## config.mk

```make
export PLATFORM = ihp-sg13g2
export DESIGN_NAME = seg_scan_driver
export DESIGN_NICKNAME = d
export VERILOG_FILES = /design/src/rtl/seg_pkg.sv /design/src/rtl/seg_hex_decode.sv /design/src/rtl/seg_scan_driver.sv
export SDC_FILE = /design/constraint.sdc
export NUM_CORES = 1
export LEC_CHECK = 0
export BUFFER_PORTS_ARGS = -buffer_cell sg13g2_buf_2
export CAP_MARGIN = 15
export CORE_ASPECT_RATIO = 0.7
export CORE_MARGIN = 18
export CORE_UTILIZATION = 50
export DETAILED_ROUTE_END_ITERATION = 10
export PLACE_DENSITY = 0.8
export REMOVE_ABC_BUFFERS = 1
export SLEW_MARGIN = 15
export SYNTH_ARGS = -nofsm -noshare
export SYNTH_HDL_FRONTEND = slang
export SYNTH_HIERARCHICAL = 1
export SYNTH_SLANG_ARGS = --single-unit
```

## constraint.sdc

```tcl
create_clock -name src_clk -period 3.3 [get_ports src_clk]
set_input_delay 0.66 -clock src_clk [delete_from_list [all_inputs] [get_ports src_clk]]
set_output_delay 0.66 -clock src_clk [all_outputs]
set_load 0.1 [all_outputs]
```

## src/rtl/seg_pkg.sv

```systemverilog
// Shared definitions for seven-segment display logic: the hex glyph table,
// segment bit positions, the all-off pattern and the display buffer layout.
package seg_pkg;

    // Widest display the buffer layout can hold.
    localparam int MAX_DIGITS = 8;

    // Bit positions within the 8-bit segment word {DP,G,F,E,D,C,B,A}.
    localparam int SEG_A  = 0;
    localparam int SEG_B  = 1;
    localparam int SEG_C  = 2;
    localparam int SEG_D  = 3;
    localparam int SEG_E  = 4;
    localparam int SEG_F  = 5;
    localparam int SEG_G  = 6;
    localparam int SEG_DP = 7;

    // All segments dark, active-high sense (polarity is applied at the pins).
    localparam logic [7:0] SEG_OFF = 8'h00;

    // Hex glyphs as active-high {G..A}; entry n is the glyph for nibble n.
    localparam logic [15:0][6:0] HEX_SEG_TABLE = {
        7'h71, 7'h79, 7'h5E, 7'h39, 7'h7C, 7'h77, 7'h6F, 7'h7F,
        7'h07, 7'h7D, 7'h6D, 7'h66, 7'h4F, 7'h5B, 7'h06, 7'h3F
    };

    // One full set of display contents, sized for the widest display.
    typedef struct packed {
        logic [4*MAX_DIGITS-1:0] digits;
        logic [MAX_DIGITS-1:0]   dp;
        logic [MAX_DIGITS-1:0]   blank;
    } disp_buf_t;

    // Power-up contents: every digit blanked.
    localparam disp_buf_t DISP_BUF_RESET = '{digits: '0, dp: '0, blank: '1};

endpackage

```

## src/rtl/seg_hex_decode.sv

```systemverilog
// Pure combinational nibble to seven-segment glyph decoder (active-high {G..A}).
module seg_hex_decode
    import seg_pkg::*;
(
    input  logic [3:0] nibble,
    output logic [6:0] seg
);

    assign seg = HEX_SEG_TABLE[nibble];

endmodule

```

## src/rtl/seg_scan_driver.sv

```systemverilog
// Multiplexed N-digit seven-segment scan driver with double-buffered contents.
// Optional macro SEG_GHOST_BLANK_EN: darkens the display for the first
// DEAD_CYCLES counts of every digit slot to suppress ghosting.
module seg_scan_driver
    import seg_pkg::*;
#(
    parameter int NUM_DIGITS       = 4,
    parameter int REFRESH_DIV      = 100000,
    parameter int ANODE_ACTIVE_LOW = 1,
    parameter int SEG_ACTIVE_LOW   = 1,
    parameter int DEAD_CYCLES      = 8
) (
    input  logic                                                    src_clk,
    input  logic                                                    src_rst,
    input  logic [4*NUM_DIGITS-1:0]                                 digits,
    input  logic [NUM_DIGITS-1:0]                                   dp,
    input  logic [NUM_DIGITS-1:0]                                   blank,
    input  logic                                                    load,
    output logic [NUM_DIGITS-1:0]                                   anode,
    output logic [7:0]                                              segment,
    output logic [((NUM_DIGITS > 1) ? $clog2(NUM_DIGITS) : 1)-1:0]  scan_idx,
    output logic                                                    frame_done
);

    localparam int IDX_W = (NUM_DIGITS > 1) ? $clog2(NUM_DIGITS) : 1;
    localparam int CNT_W = $clog2(REFRESH_DIV);

    localparam logic [NUM_DIGITS-1:0] ANODE_IDLE = (ANODE_ACTIVE_LOW != 0) ? '1 : '0;
    localparam logic [7:0]            SEG_DARK   = (SEG_ACTIVE_LOW != 0) ? ~SEG_OFF : SEG_OFF;

    logic [CNT_W-1:0]      cnt_reg, cnt_next;
    logic [IDX_W-1:0]      idx_reg, idx_next;
    disp_buf_t             shadow_reg, shadow_next;
    disp_buf_t             active_reg, active_next;
    logic                  pending_reg, pending_next;
    logic                  frame_done_reg;
    logic [NUM_DIGITS-1:0] anode_reg, anode_next;
    logic [7:0]            segment_reg, segment_next;
    logic [IDX_W-1:0]      scan_idx_reg;

    logic                  tick;
    logic                  boundary;

    // Widen the port data into the fixed-size buffer layout; absent digits stay blank.
    logic [4*MAX_DIGITS-1:0] in_digits;
    logic [MAX_DIGITS-1:0]   in_dp;
    logic [MAX_DIGITS-1:0]   in_blank;
    disp_buf_t               in_buf;

    genvar gi;
    generate
        for (gi = 0; gi < MAX_DIGITS; gi++) begin : g_in
            if (gi < NUM_DIGITS) begin : g_used
                assign in_digits[4*gi +: 4] = digits[4*gi +: 4];
                assign in_dp[gi]            = dp[gi];
                assign in_blank[gi]         = blank[gi];
            end else begin : g_absent
                assign in_digits[4*gi +: 4] = 4'h0;
                assign in_dp[gi]            = 1'b0;
                assign in_blank[gi]         = 1'b1;
            end
        end
    endgenerate

    assign in_buf = '{digits: in_digits, dp: in_dp, blank: in_blank};

    // Prescaler, scan counter and double-buffer next-state logic.
    always_comb begin
        tick         = (cnt_reg == CNT_W'(REFRESH_DIV - 1));
        boundary     = tick && (idx_reg == IDX_W'(NUM_DIGITS - 1));
        cnt_next     = tick ? '0 : cnt_reg + CNT_W'(1);
        idx_next     = idx_reg;
        if (tick) begin
            idx_next = (idx_reg == IDX_W'(NUM_DIGITS - 1)) ? '0 : idx_reg + IDX_W'(1);
        end
        shadow_next  = shadow_reg;
        active_next  = active_reg;
        pending_next = pending_reg;
        if (load && boundary) begin
            // Landing exactly on the frame edge: show it in the frame that starts now.
            active_next  = in_buf;
            pending_next = 1'b0;
        end else if (load) begin
            shadow_next  = in_buf;
            pending_next = 1'b1;
        end else if (boundary && pending_reg) begin
            active_next  = shadow_reg;
            pending_next = 1'b0;
        end
    end

    // Output decode works from next-state values so the registered pins line up
    // with the slot the counters are in, including the first slot of a new frame.
    logic [2:0] sel;
    logic [3:0] cur_nibble;
    logic       cur_dp;
    logic       cur_blank;
    logic       dead;
    logic [6:0] cur_glyph;

    assign sel        = 3'(idx_next);
    assign cur_nibble = active_next.digits[{sel, 2'b00} +: 4];
    assign cur_dp     = active_next.dp[sel];
    assign cur_blank  = active_next.blank[sel];

`ifdef SEG_GHOST_BLANK_EN
    assign dead = (cnt_next < CNT_W'(DEAD_CYCLES));
`else
    assign dead = 1'b0;
`endif

    seg_hex_decode u_decode (
        .nibble (cur_nibble),
        .seg    (cur_glyph)
    );

    // Build active-high anode/segment words, then apply pin polarity last.
    logic [NUM_DIGITS-1:0] anode_raw;
    logic [7:0]            segment_raw;

    always_comb begin
        anode_raw   = '0;
        segment_raw = SEG_OFF;
        if (!cur_blank && !dead) begin
            anode_raw                = NUM_DIGITS'(1) << idx_next;
            segment_raw[SEG_G:SEG_A] = cur_glyph;
            segment_raw[SEG_DP]      = cur_dp;
        end
        anode_next   = (ANODE_ACTIVE_LOW != 0) ? ~anode_raw : anode_raw;
        segment_next = (SEG_ACTIVE_LOW != 0) ? ~segment_raw : segment_raw;
    end

    // State and registered outputs; reset forces every pin dark immediately.
    always_ff @(posedge src_clk or posedge src_rst) begin
        if (src_rst) begin
            cnt_reg        <= '0;
            idx_reg        <= '0;
            shadow_reg     <= DISP_BUF_RESET;
            active_reg     <= DISP_BUF_RESET;
            pending_reg    <= 1'b0;
            frame_done_reg <= 1'b0;
            anode_reg      <= ANODE_IDLE;
            segment_reg    <= SEG_DARK;
            scan_idx_reg   <= '0;
        end else begin
            cnt_reg        <= cnt_next;
            idx_reg        <= idx_next;
            shadow_reg     <= shadow_next;
            active_reg     <= active_next;
            pending_reg    <= pending_next;
            frame_done_reg <= boundary;
            anode_reg      <= anode_next;
            segment_reg    <= segment_next;
            scan_idx_reg   <= idx_next;
        end
    end

    assign anode      = anode_reg;
    assign segment    = segment_reg;
    assign scan_idx   = scan_idx_reg;
    assign frame_done = frame_done_reg;

endmodule
```

==> results of run 1 <==
[routing by layer]
layer | global-route usage, % | up-vias
Metal1 | - | 1977
Metal5 | 0 | -
Metal3 | 13.4 | 132
Metal4 | 0.138 | 0
Metal2 | 19.2 | 1771
[how the worst max path moves through the flow]
stage / end / cells past startpoint / startpoint
final: segment[6]$_DFF_PP1_ / 15 / cnt_reg[0]$_DFF_PP0_
after global routing: segment[1]$_DFF_PP1_ / 15 / cnt_reg[0]$_DFF_PP0_
after CTS: segment[1]$_DFF_PP1_ / 15 / cnt_reg[0]$_DFF_PP0_
after detailed placement: segment[1]$_DFF_PP1_ / 15 / cnt_reg[0]$_DFF_PP0_
after global placement: segment[1]$_DFF_PP1_ / 15 / cnt_reg[0]$_DFF_PP0_
after floorplan: segment[1]$_DFF_PP1_ / 12 / scan_idx[1]$_DFF_PP0_
[Yosys cell counts, types with 9 or more instances]
cell type | number | area (µm²)
a21oi_1 | 15 | 136
nor2_1 | 45 | 327
inv_1 | 82 | 446
xnor2_1 | 12 | 174
and4_1 | 11 | 160
buf_2 | 13 | 118
o21ai_1 | 52 | 472
nand3_1 | 10 | 90.7
nand2_1 | 43 | 312
a22oi_1 | 55 | 597
dfrbpq_1 | 81 | 3970
and2_1 | 9 | 81.6
[worst register-to-register path, stage delays in order (launching register included)]
cell,delay (ns)
dfrbpq_1,0.23
and4_1,0.25
nand4_1,0.29
nor3_2,0.20
buf_1,0.22
buf_1,0.22
a22oi_1,0.11
o21ai_1,0.20
a22oi_1,0.13
and4_1,0.14
buf_1,0.15
nand2b_2,0.17
nor2_2,0.08
a22oi_1,0.08
inv_1,0.05
a21oi_1,0.04
[logic make-up after synthesis]
family                 share of synthesized area (%)
multiplexers                                   0.893
XOR/XNOR                                        3.04
AND/OR/NAND/NOR                                 19.0
AO/OA/AOI/OAI                                   16.7
buffers and inverters                           11.6
flip-flops                                      48.9
[area by class of cell]
| class | count | area, µm² | area share [%] |
|---|---|---|---|
| Inverter | 83 | 454 | 4.93 |
| Timing Repair Buffer | 90 | 729 | 7.93 |
| Sequential cell | 81 | 3970 | 43.1 |
| Multi-Input combinational cell | 323 | 3220 | 35.0 |
| Clock inverter | 15 | 81.6 | 0.888 |
| Clock buffer | 17 | 749 | 8.15 |
[power by group through the flow]
stage	combinational [mW]	clock (mW)	sequential, mW
after floorplan	0.139	0	1.41
after global placement	0.192	0	1.41
after detailed placement	0.197	0	1.41
after CTS	0.199	1.08	1.40
after global routing	0.218	1.12	1.40
final	0.199	1.06	1.40
==> results.ini, run 1 <==
[detailed_routing]
top_layer=Metal4
vias=3880
via_per_inst=6.37
wl_metal4_um=671
drtAntennaViolNets=0
wirelength_um=15300
drcViolationCount=0
wl_per_cell_um=25.2
metal2_length_um=7380
drtPass1Iterations=4
drtIter0Drc=303
dr_wl_metal3_um=7290

[global_route]
grt_max_degree=17
track_usage_pct=8.01
grt_pass1_vias=3885
grt_overflow_total=0
antenna_found_initial=0
grt_pass1_wl_um=24700

[power]
switchingPower_mw=0.480
vdd_drop_max_mv=3.09
p_sw_share_pct=18.0
seqPwrFrac_pct=52.6
pwr-share-comb_pct=7.5
intPower_mw=2.18
power_mw=2.66
pwr_density_cell_mw_per_mm2=290
clock_power_share_pct=39.9
cellLeakagePower_nw=442

[floorplanning]
ioPinCount=42
fp.dieW_um=188
die_h_um=143
core_area_mm2=0.0155
nWellTaps=0
fp.dieArea_mm2=0.0269
start_util_pct=52.5
rows=27

[logic_synthesis]
synth_top_flop_cell=dfrbpq_1
yosysUniqueCellTypes=38
synth_area_per_cell_um2=15.5
ys_seq_area_share_pct=48.9
synthesis.area_mm2=0.00812
synth_seq_cells=81
synth_warnings=4
netlist_instances=523

[timing]
period_minus_slack_ns=2.69
skew_ns=0.00553
maxSlewHeadroom_pct=86.5
rsz0062_at_grt=false
tns_ns=0
tightest_slew_ns=0.338
drv_fanout=1
max_freq_mhz=372
slew_violations=0
holdWs_ns=0.284
finalSetupViolations=0
fin_ws_ns=0.611
finalHoldViolCount=0
finalCritPeriodShare_pct=81.5

[placement]
placed_cell_area_mm2=0.00837
routabilityCongestion=0.487
dpl.hpwl_um=11900
dp.cells=577
dp_slack_ns=0.684
portBuffers=41

[critical_path]
crit_slowest_cell=nand4_1
regToRegEndpoint=segment[6]$_DFF_PP1_
crit_family=simple AND/OR/NAND/NOR gates
r2r_start=cnt_reg[0]$_DFF_PP0_
worst_path_largest_cell_delay_ns=0.29
crit_arrival_ns=2.86
worst-path-buf-inv=4
cp_max_fo=8
endpoint_kind=flip-flop
worstPathRequired_ns=3.47
critPathKind=flip-flop to flip-flop
rrSetupSlack_ns=0.61
cp-start-kind=flip-flop
reg2regPathDepth=15
path_cells=and4_1 > nand4_1 > nor3_2 > buf_1 > buf_1 > a22oi_1 > o21ai_1 > a22oi_1 > and4_1 > buf_1 > nand2b_2 > nor2_2 > a22oi_1 > inv_1 > a21oi_1

[layout]
post-route-util_pct=59.4
layout_common_cells=inv_1, dfrbpq_1, a22oi_1
diodes=0
finalNetCount=623
syn_to_final_growth_pct=13.2
n_fill_cell=837
final_common_cell=inv_1
stdcell_area_mm2=0.00920
instances_no_fill=609
drive_above_1_share_pct=11.8

[run_status]
status=finished, violations left
violations=fanout limit

[clocking]
cts_root_buf=buf_8
cts_buffer_depth=2
cts_tree=done
clk_latency_ns=0.30
cts_hold_buf=0
postCtsSetupRepairBufs=0
cts.sinks=81
clkTransAtPathRegs_ns=0.03
htree_levels=4
cts-resized-gates=0
cts-buffers-inserted=17

[flow_run]
drv_cap=0

[min_path]
min_from=shadow_reg[24]$_DFFE_PP0P_
min_path_type=flip-flop to flip-flop
holdPathStages=2
hold_end=shadow_reg[24]$_DFFE_PP0P_

No activity file was read; power rests on OpenSTA's default activity.
==> run 2, diff against run 1 <==
Settings changed: PLACE_DENSITY 0.8 to 0.83.
Clock period 3.3 ns to 2.3 ns, I/O delays scaled along.
==> results.ini, run 2 (synthesized netlist as in run 1, its figures left out) <==
[run_status]
status=finished, violations left
violations=fanout limit

[layout]
syn_to_final_growth_pct=16.8
final_common_cell=inv_1
drive_above_1_share_pct=14.5
instances_no_fill=634
diodes=0
layout_common_cells=inv_1, dfrbpq_1, buf_1
finalNetCount=648

[power]
p_sw_share_pct=18.5
cellLeakagePower_nw=433
vdd_drop_max_mv=4.88
seqPwrFrac_pct=52.2
pwr-share-comb_pct=7.6
clock_power_share_pct=40.2
power_mw=3.85
pwr_density_cell_mw_per_mm2=405
intPower_mw=3.14
switchingPower_mw=0.711

[timing]
finalSetupViolations=0
tightest_slew_ns=0.288
finalHoldViolCount=0
drv_fanout=1
finalCritPeriodShare_pct=91.5
slew_violations=0
tns_ns=0
max_freq_mhz=475
period_minus_slack_ns=2.10
maxSlewHeadroom_pct=88.5
skew_ns=0.00736

[clocking]
cts_buffer_depth=2
htree_levels=4
cts_root_buf=buf_8
cts-buffers-inserted=17
cts.sinks=81
clkTransAtPathRegs_ns=0.03
cts_tree=done
clk_latency_ns=0.30

[detailed_routing]
drtIter0Drc=232
drcViolationCount=0
drtAntennaViolNets=0
via_per_inst=6.37
vias=4037
drtPass1Iterations=4
wl_per_cell_um=24.6
wirelength_um=15600

[floorplanning]
ioPinCount=42
fp.dieArea_mm2=0.0269
fp.dieW_um=188
die_h_um=143
core_area_mm2=0.0155
rows=27
nWellTaps=0
start_util_pct=52.5

[placement]
dp.cells=585
portBuffers=41
routabilityCongestion=0.501
dpl.hpwl_um=11900

[global_route]
track_usage_pct=8.02
grt_pass1_vias=4008
grt_max_degree=17
grt_overflow_total=0
antenna_found_initial=0
grt_pass1_wl_um=24800

[flow_run]
drv_cap=0

[critical_path]
cp_max_fo=8
worstPathRequired_ns=2.47
crit_family=simple AND/OR/NAND/NOR gates
crit_slowest_cell=and4_2
crit_arrival_ns=2.27
critPathKind=flip-flop to flip-flop
worst_path_largest_cell_delay_ns=0.28
endpoint_kind=flip-flop
path_cells=nor2b_2 > and4_1 > nand3_1 > buf_4 > buf_2 > a22oi_1 > o21ai_1 > o21ai_1 > and4_2 > buf_1 > xnor2_1 > nor3_2 > a21oi_1 > inv_1 > a21oi_1
worst-path-buf-inv=4
cp-start-kind=flip-flop

[min_path]
min_path_type=flip-flop to flip-flop

==> run 2: changes by cell type in the layout (fill, tap and decap cells not counted), moves of 3 or more <==
cell     delta
and4_1      -3
and4_2      +3
buf_1      +13
buf_2       +3
buf_4       +7
nor2b_1     -3
nor2b_2     +3
==> run 2: through the flow <==
step	hold slack [ns]	util (%)	area, µm²	setup slack [ns]
3_5_place_dp	0.276	54.6	8450	0.0466
4_1_cts	0.286	60.0	9280	0.0116
6_report	0.277	61.3	9490	0.196
2_1_floorplan	0.259	-	7640	-0.335
3_3_place_gp	0.270	54.6	8450	0.191
5_1_grt	0.288	61.3	9490	-0.0234
==> run 2: path summary, 6_finish.rpt <==
| kind | start | end | slack (ns) | cells past startpoint |
|---|---|---|---|---|
| min in group asynchronous | src_rst | cnt_reg[6]$_DFF_PP0_ | 0.65 | 3 |
| min reg2reg | cnt_reg[0]$_DFF_PP0_ | cnt_reg[0]$_DFF_PP0_ | 0.28 | 1 |
| max in group asynchronous | src_rst | shadow_reg[1]$_DFFE_PP1P_ | 1.30 | 4 |
| max reg2reg | cnt_reg[15]$_DFF_PP0_ | segment[3]$_DFF_PP1_ | 0.20 | 15 |
| min | cnt_reg[0]$_DFF_PP0_ | cnt_reg[0]$_DFF_PP0_ | 0.28 | 1 |
| max | cnt_reg[15]$_DFF_PP0_ | segment[3]$_DFF_PP1_ | 0.20 | 15 |
==> run 2: cell type report <==
type | count | area, µm²
Fill cell | 811 | 5990
Sequential cell | 81 | 3970
Inverter | 83 | 454
Clock inverter | 15 | 81.6
Clock buffer | 17 | 749
Multi-Input combinational cell | 323 | 3240
Timing Repair Buffer | 115 | 1000
==> run 2: routing by layer <==
metal	GRT usage, %	part of all wire (%)	wire length [µm]	up-vias
Metal1	-	-	-	2022
Metal3	13.5	47	7330	130
Metal5	0	0.013	2	-
Metal2	19.3	50	7750	1883
Metal4	0.0173	3.5	548	2
==> run 2: repair_timing <==
action | 4_1_cts | 5_1_grt
setup buffers | 0 | 17
hold buffers | 0 | 0
resized for setup | 0 | 18
endpoints found under the setup margin | 0 | 7
==> run 2: power by group through the flow <==
stage	combinational [mW]	clock, mW	sequential (mW)
final	0.291	1.55	2.01
after global routing	0.318	1.63	2.01
after CTS	0.285	1.56	2.01
after detailed placement	0.283	0	2.02
after global placement	0.274	0	2.02
after floorplan	0.199	0	2.02
==> run 3, diff against run 2 <==
Settings changed: CORE_ASPECT_RATIO 0.7 to 1.4, CTS_CLUSTER_SIZE set to 5, TNS_END_PERCENT set to 30.
==> results.ini, run 3 (synthesized netlist as in run 1, its figures left out) <==
[layout]
diodes=0
n_fill_cell=812
layout_common_cells=inv_1, dfrbpq_1, a22oi_1, buf_1, o21ai_1
final_common_cell=inv_1
stdcell_area_mm2=0.00938
syn_to_final_growth_pct=15.5
drive_above_1_share_pct=13.7
post-route-util_pct=59.4
finalNetCount=640

[global_route]
grt_max_degree=17
antenna_found_initial=0
track_usage_pct=8.12
grt_pass1_wl_um=24600
grt_overflow_total=0
grt_pass1_vias=3833

[min_path]
holdPathStages=2
min_from=shadow_reg[24]$_DFFE_PP0P_
min_path_type=flip-flop to flip-flop
hold_end=shadow_reg[24]$_DFFE_PP0P_

[clocking]
cts_tree=done
cts_hold_buf=0
htree_levels=4
cts-buffers-inserted=17
cts_root_buf=buf_8
clk_latency_ns=0.30
clkTransAtPathRegs_ns=0.03
cts.sinks=81
cts_buffer_depth=2

[detailed_routing]
drtAntennaViolNets=0
vias=4011
wl_per_cell_um=24.6
drcViolationCount=0
drtPass1Iterations=5
drtIter0Drc=267
wirelength_um=15400
via_per_inst=6.41

[timing]
skew_ns=0.00669
tightest_slew_ns=0.313
period_minus_slack_ns=2.19
drv_fanout=1
finalHoldViolCount=0
max_freq_mhz=457
finalSetupViolations=0
slew_violations=0
finalCritPeriodShare_pct=95.1
maxSlewHeadroom_pct=87.5
tns_ns=0

[floorplanning]
core_area_mm2=0.0158
die_h_um=187
nWellTaps=0
rows=39
ioPinCount=42
fp.dieW_um=144
start_util_pct=51.5
fp.dieArea_mm2=0.0269

[run_status]
status=finished, violations left
violations=fanout limit

[flow_run]
drv_cap=0

[critical_path]
crit_top_cell=a22oi_1
worst_path_largest_cell_delay_ns=0.27
worstPathRequired_ns=2.47
r2r_start=cnt_reg[15]$_DFF_PP0_
cp-start-kind=flip-flop
critPathKind=flip-flop to flip-flop
worst-path-buf-inv=5
crit_arrival_ns=2.36
path_cells=nor2b_1 > and4_1 > nand3_1 > buf_4 > buf_2 > buf_1 > a22oi_1 > o21ai_1 > a22oi_1 > and4_2 > inv_1 > a22oi_1 > inv_1 > a21oi_1
crit_slowest_cell=and4_2
worstSetupPathDepth=14
endpoint_kind=flip-flop
cp_max_fo=8
reg2regPathDepth=14
rrSetupSlack_ns=0.11
regToRegEndpoint=segment[2]$_DFF_PP1_
crit_family=simple AND/OR/NAND/NOR gates

[power]
pwr_density_cell_mw_per_mm2=408
vdd_drop_max_mv=4.46
cellLeakagePower_nw=461

[placement]
placed_cell_area_mm2=0.00842
routabilityCongestion=0.470
dpl.hpwl_um=11800
portBuffers=41

[run 3: cell count changes in the layout (fill, tap and decap cells not counted), sizes merged]
cell / previous run / this run
buf: 132 / 124
[run 3: report_power, final]
part / internal (mW) / total (mW) / switching (mW)
Combinational: 0.0894 / 0.288 / 0.198
Clock: 1.06 / 1.53 / 0.467
Sequential: 1.99 / 2.01 / 0.0221
[run 3: layout make-up]
| class | instances | area [µm²] | area share [%] |
|---|---|---|---|
| flip-flops and latches | 81 | 3970 | 42.3 |
| multi-input cells | 323 | 3220 | 34.4 |
| repair buffers | 107 | 904 | 9.63 |
| clock buffers | 17 | 749 | 7.99 |
| inverters | 83 | 454 | 4.84 |
| clock inverters | 15 | 81.6 | 0.870 |
[run 3: worst max path at each step]
stage,endpoint,start,slack (ns)
after floorplan,segment[1]$_DFF_PP1_,scan_idx[1]$_DFF_PP0_,-0.33
after global placement,segment[1]$_DFF_PP1_,cnt_reg[0]$_DFF_PP0_,0.12
after detailed placement,segment[2]$_DFF_PP1_,cnt_reg[0]$_DFF_PP0_,-0.02
after CTS,segment[2]$_DFF_PP1_,cnt_reg[0]$_DFF_PP0_,0.01
after global routing,segment[2]$_DFF_PP1_,cnt_reg[7]$_DFF_PP0_,-0.009
final,segment[2]$_DFF_PP1_,cnt_reg[15]$_DFF_PP0_,0.11
[run 3: through the flow]
step                      cells  setup slack (ns)  hold WS, ns  total power, mW
final                       626             0.112        0.284             3.82
after CTS                   617            0.0120        0.286             3.84
after global routing        626          -0.00873        0.296             3.94
after detailed placement    584           -0.0226        0.277             2.31
after global placement      584             0.121        0.272             2.29
after floorplan             487            -0.335        0.259             2.22
[run 3: worst min-delay path: stages (launching register included)]
cell	delay (ns)
dfrbpq_1	0.18
nand2_1	0.04
o21ai_1	0.04
[run 3: what timing repair did]
item | 4_1_cts | 5_1_grt
cloned | 0 | 0
gates resized for setup | 2 | 10
pin swaps | 1 | 1
setup buffers | 1 | 9
setup endpoints to repair | 3 | 7
[run 3: layer usage]
metal   GRT usage [%]  wire (µm)  vias up
Metal5              0          0        -
Metal4           1.54       1390        0
Metal3           10.6       5610      198
Metal2           21.7       8370     1803
Metal1              -          -     2010
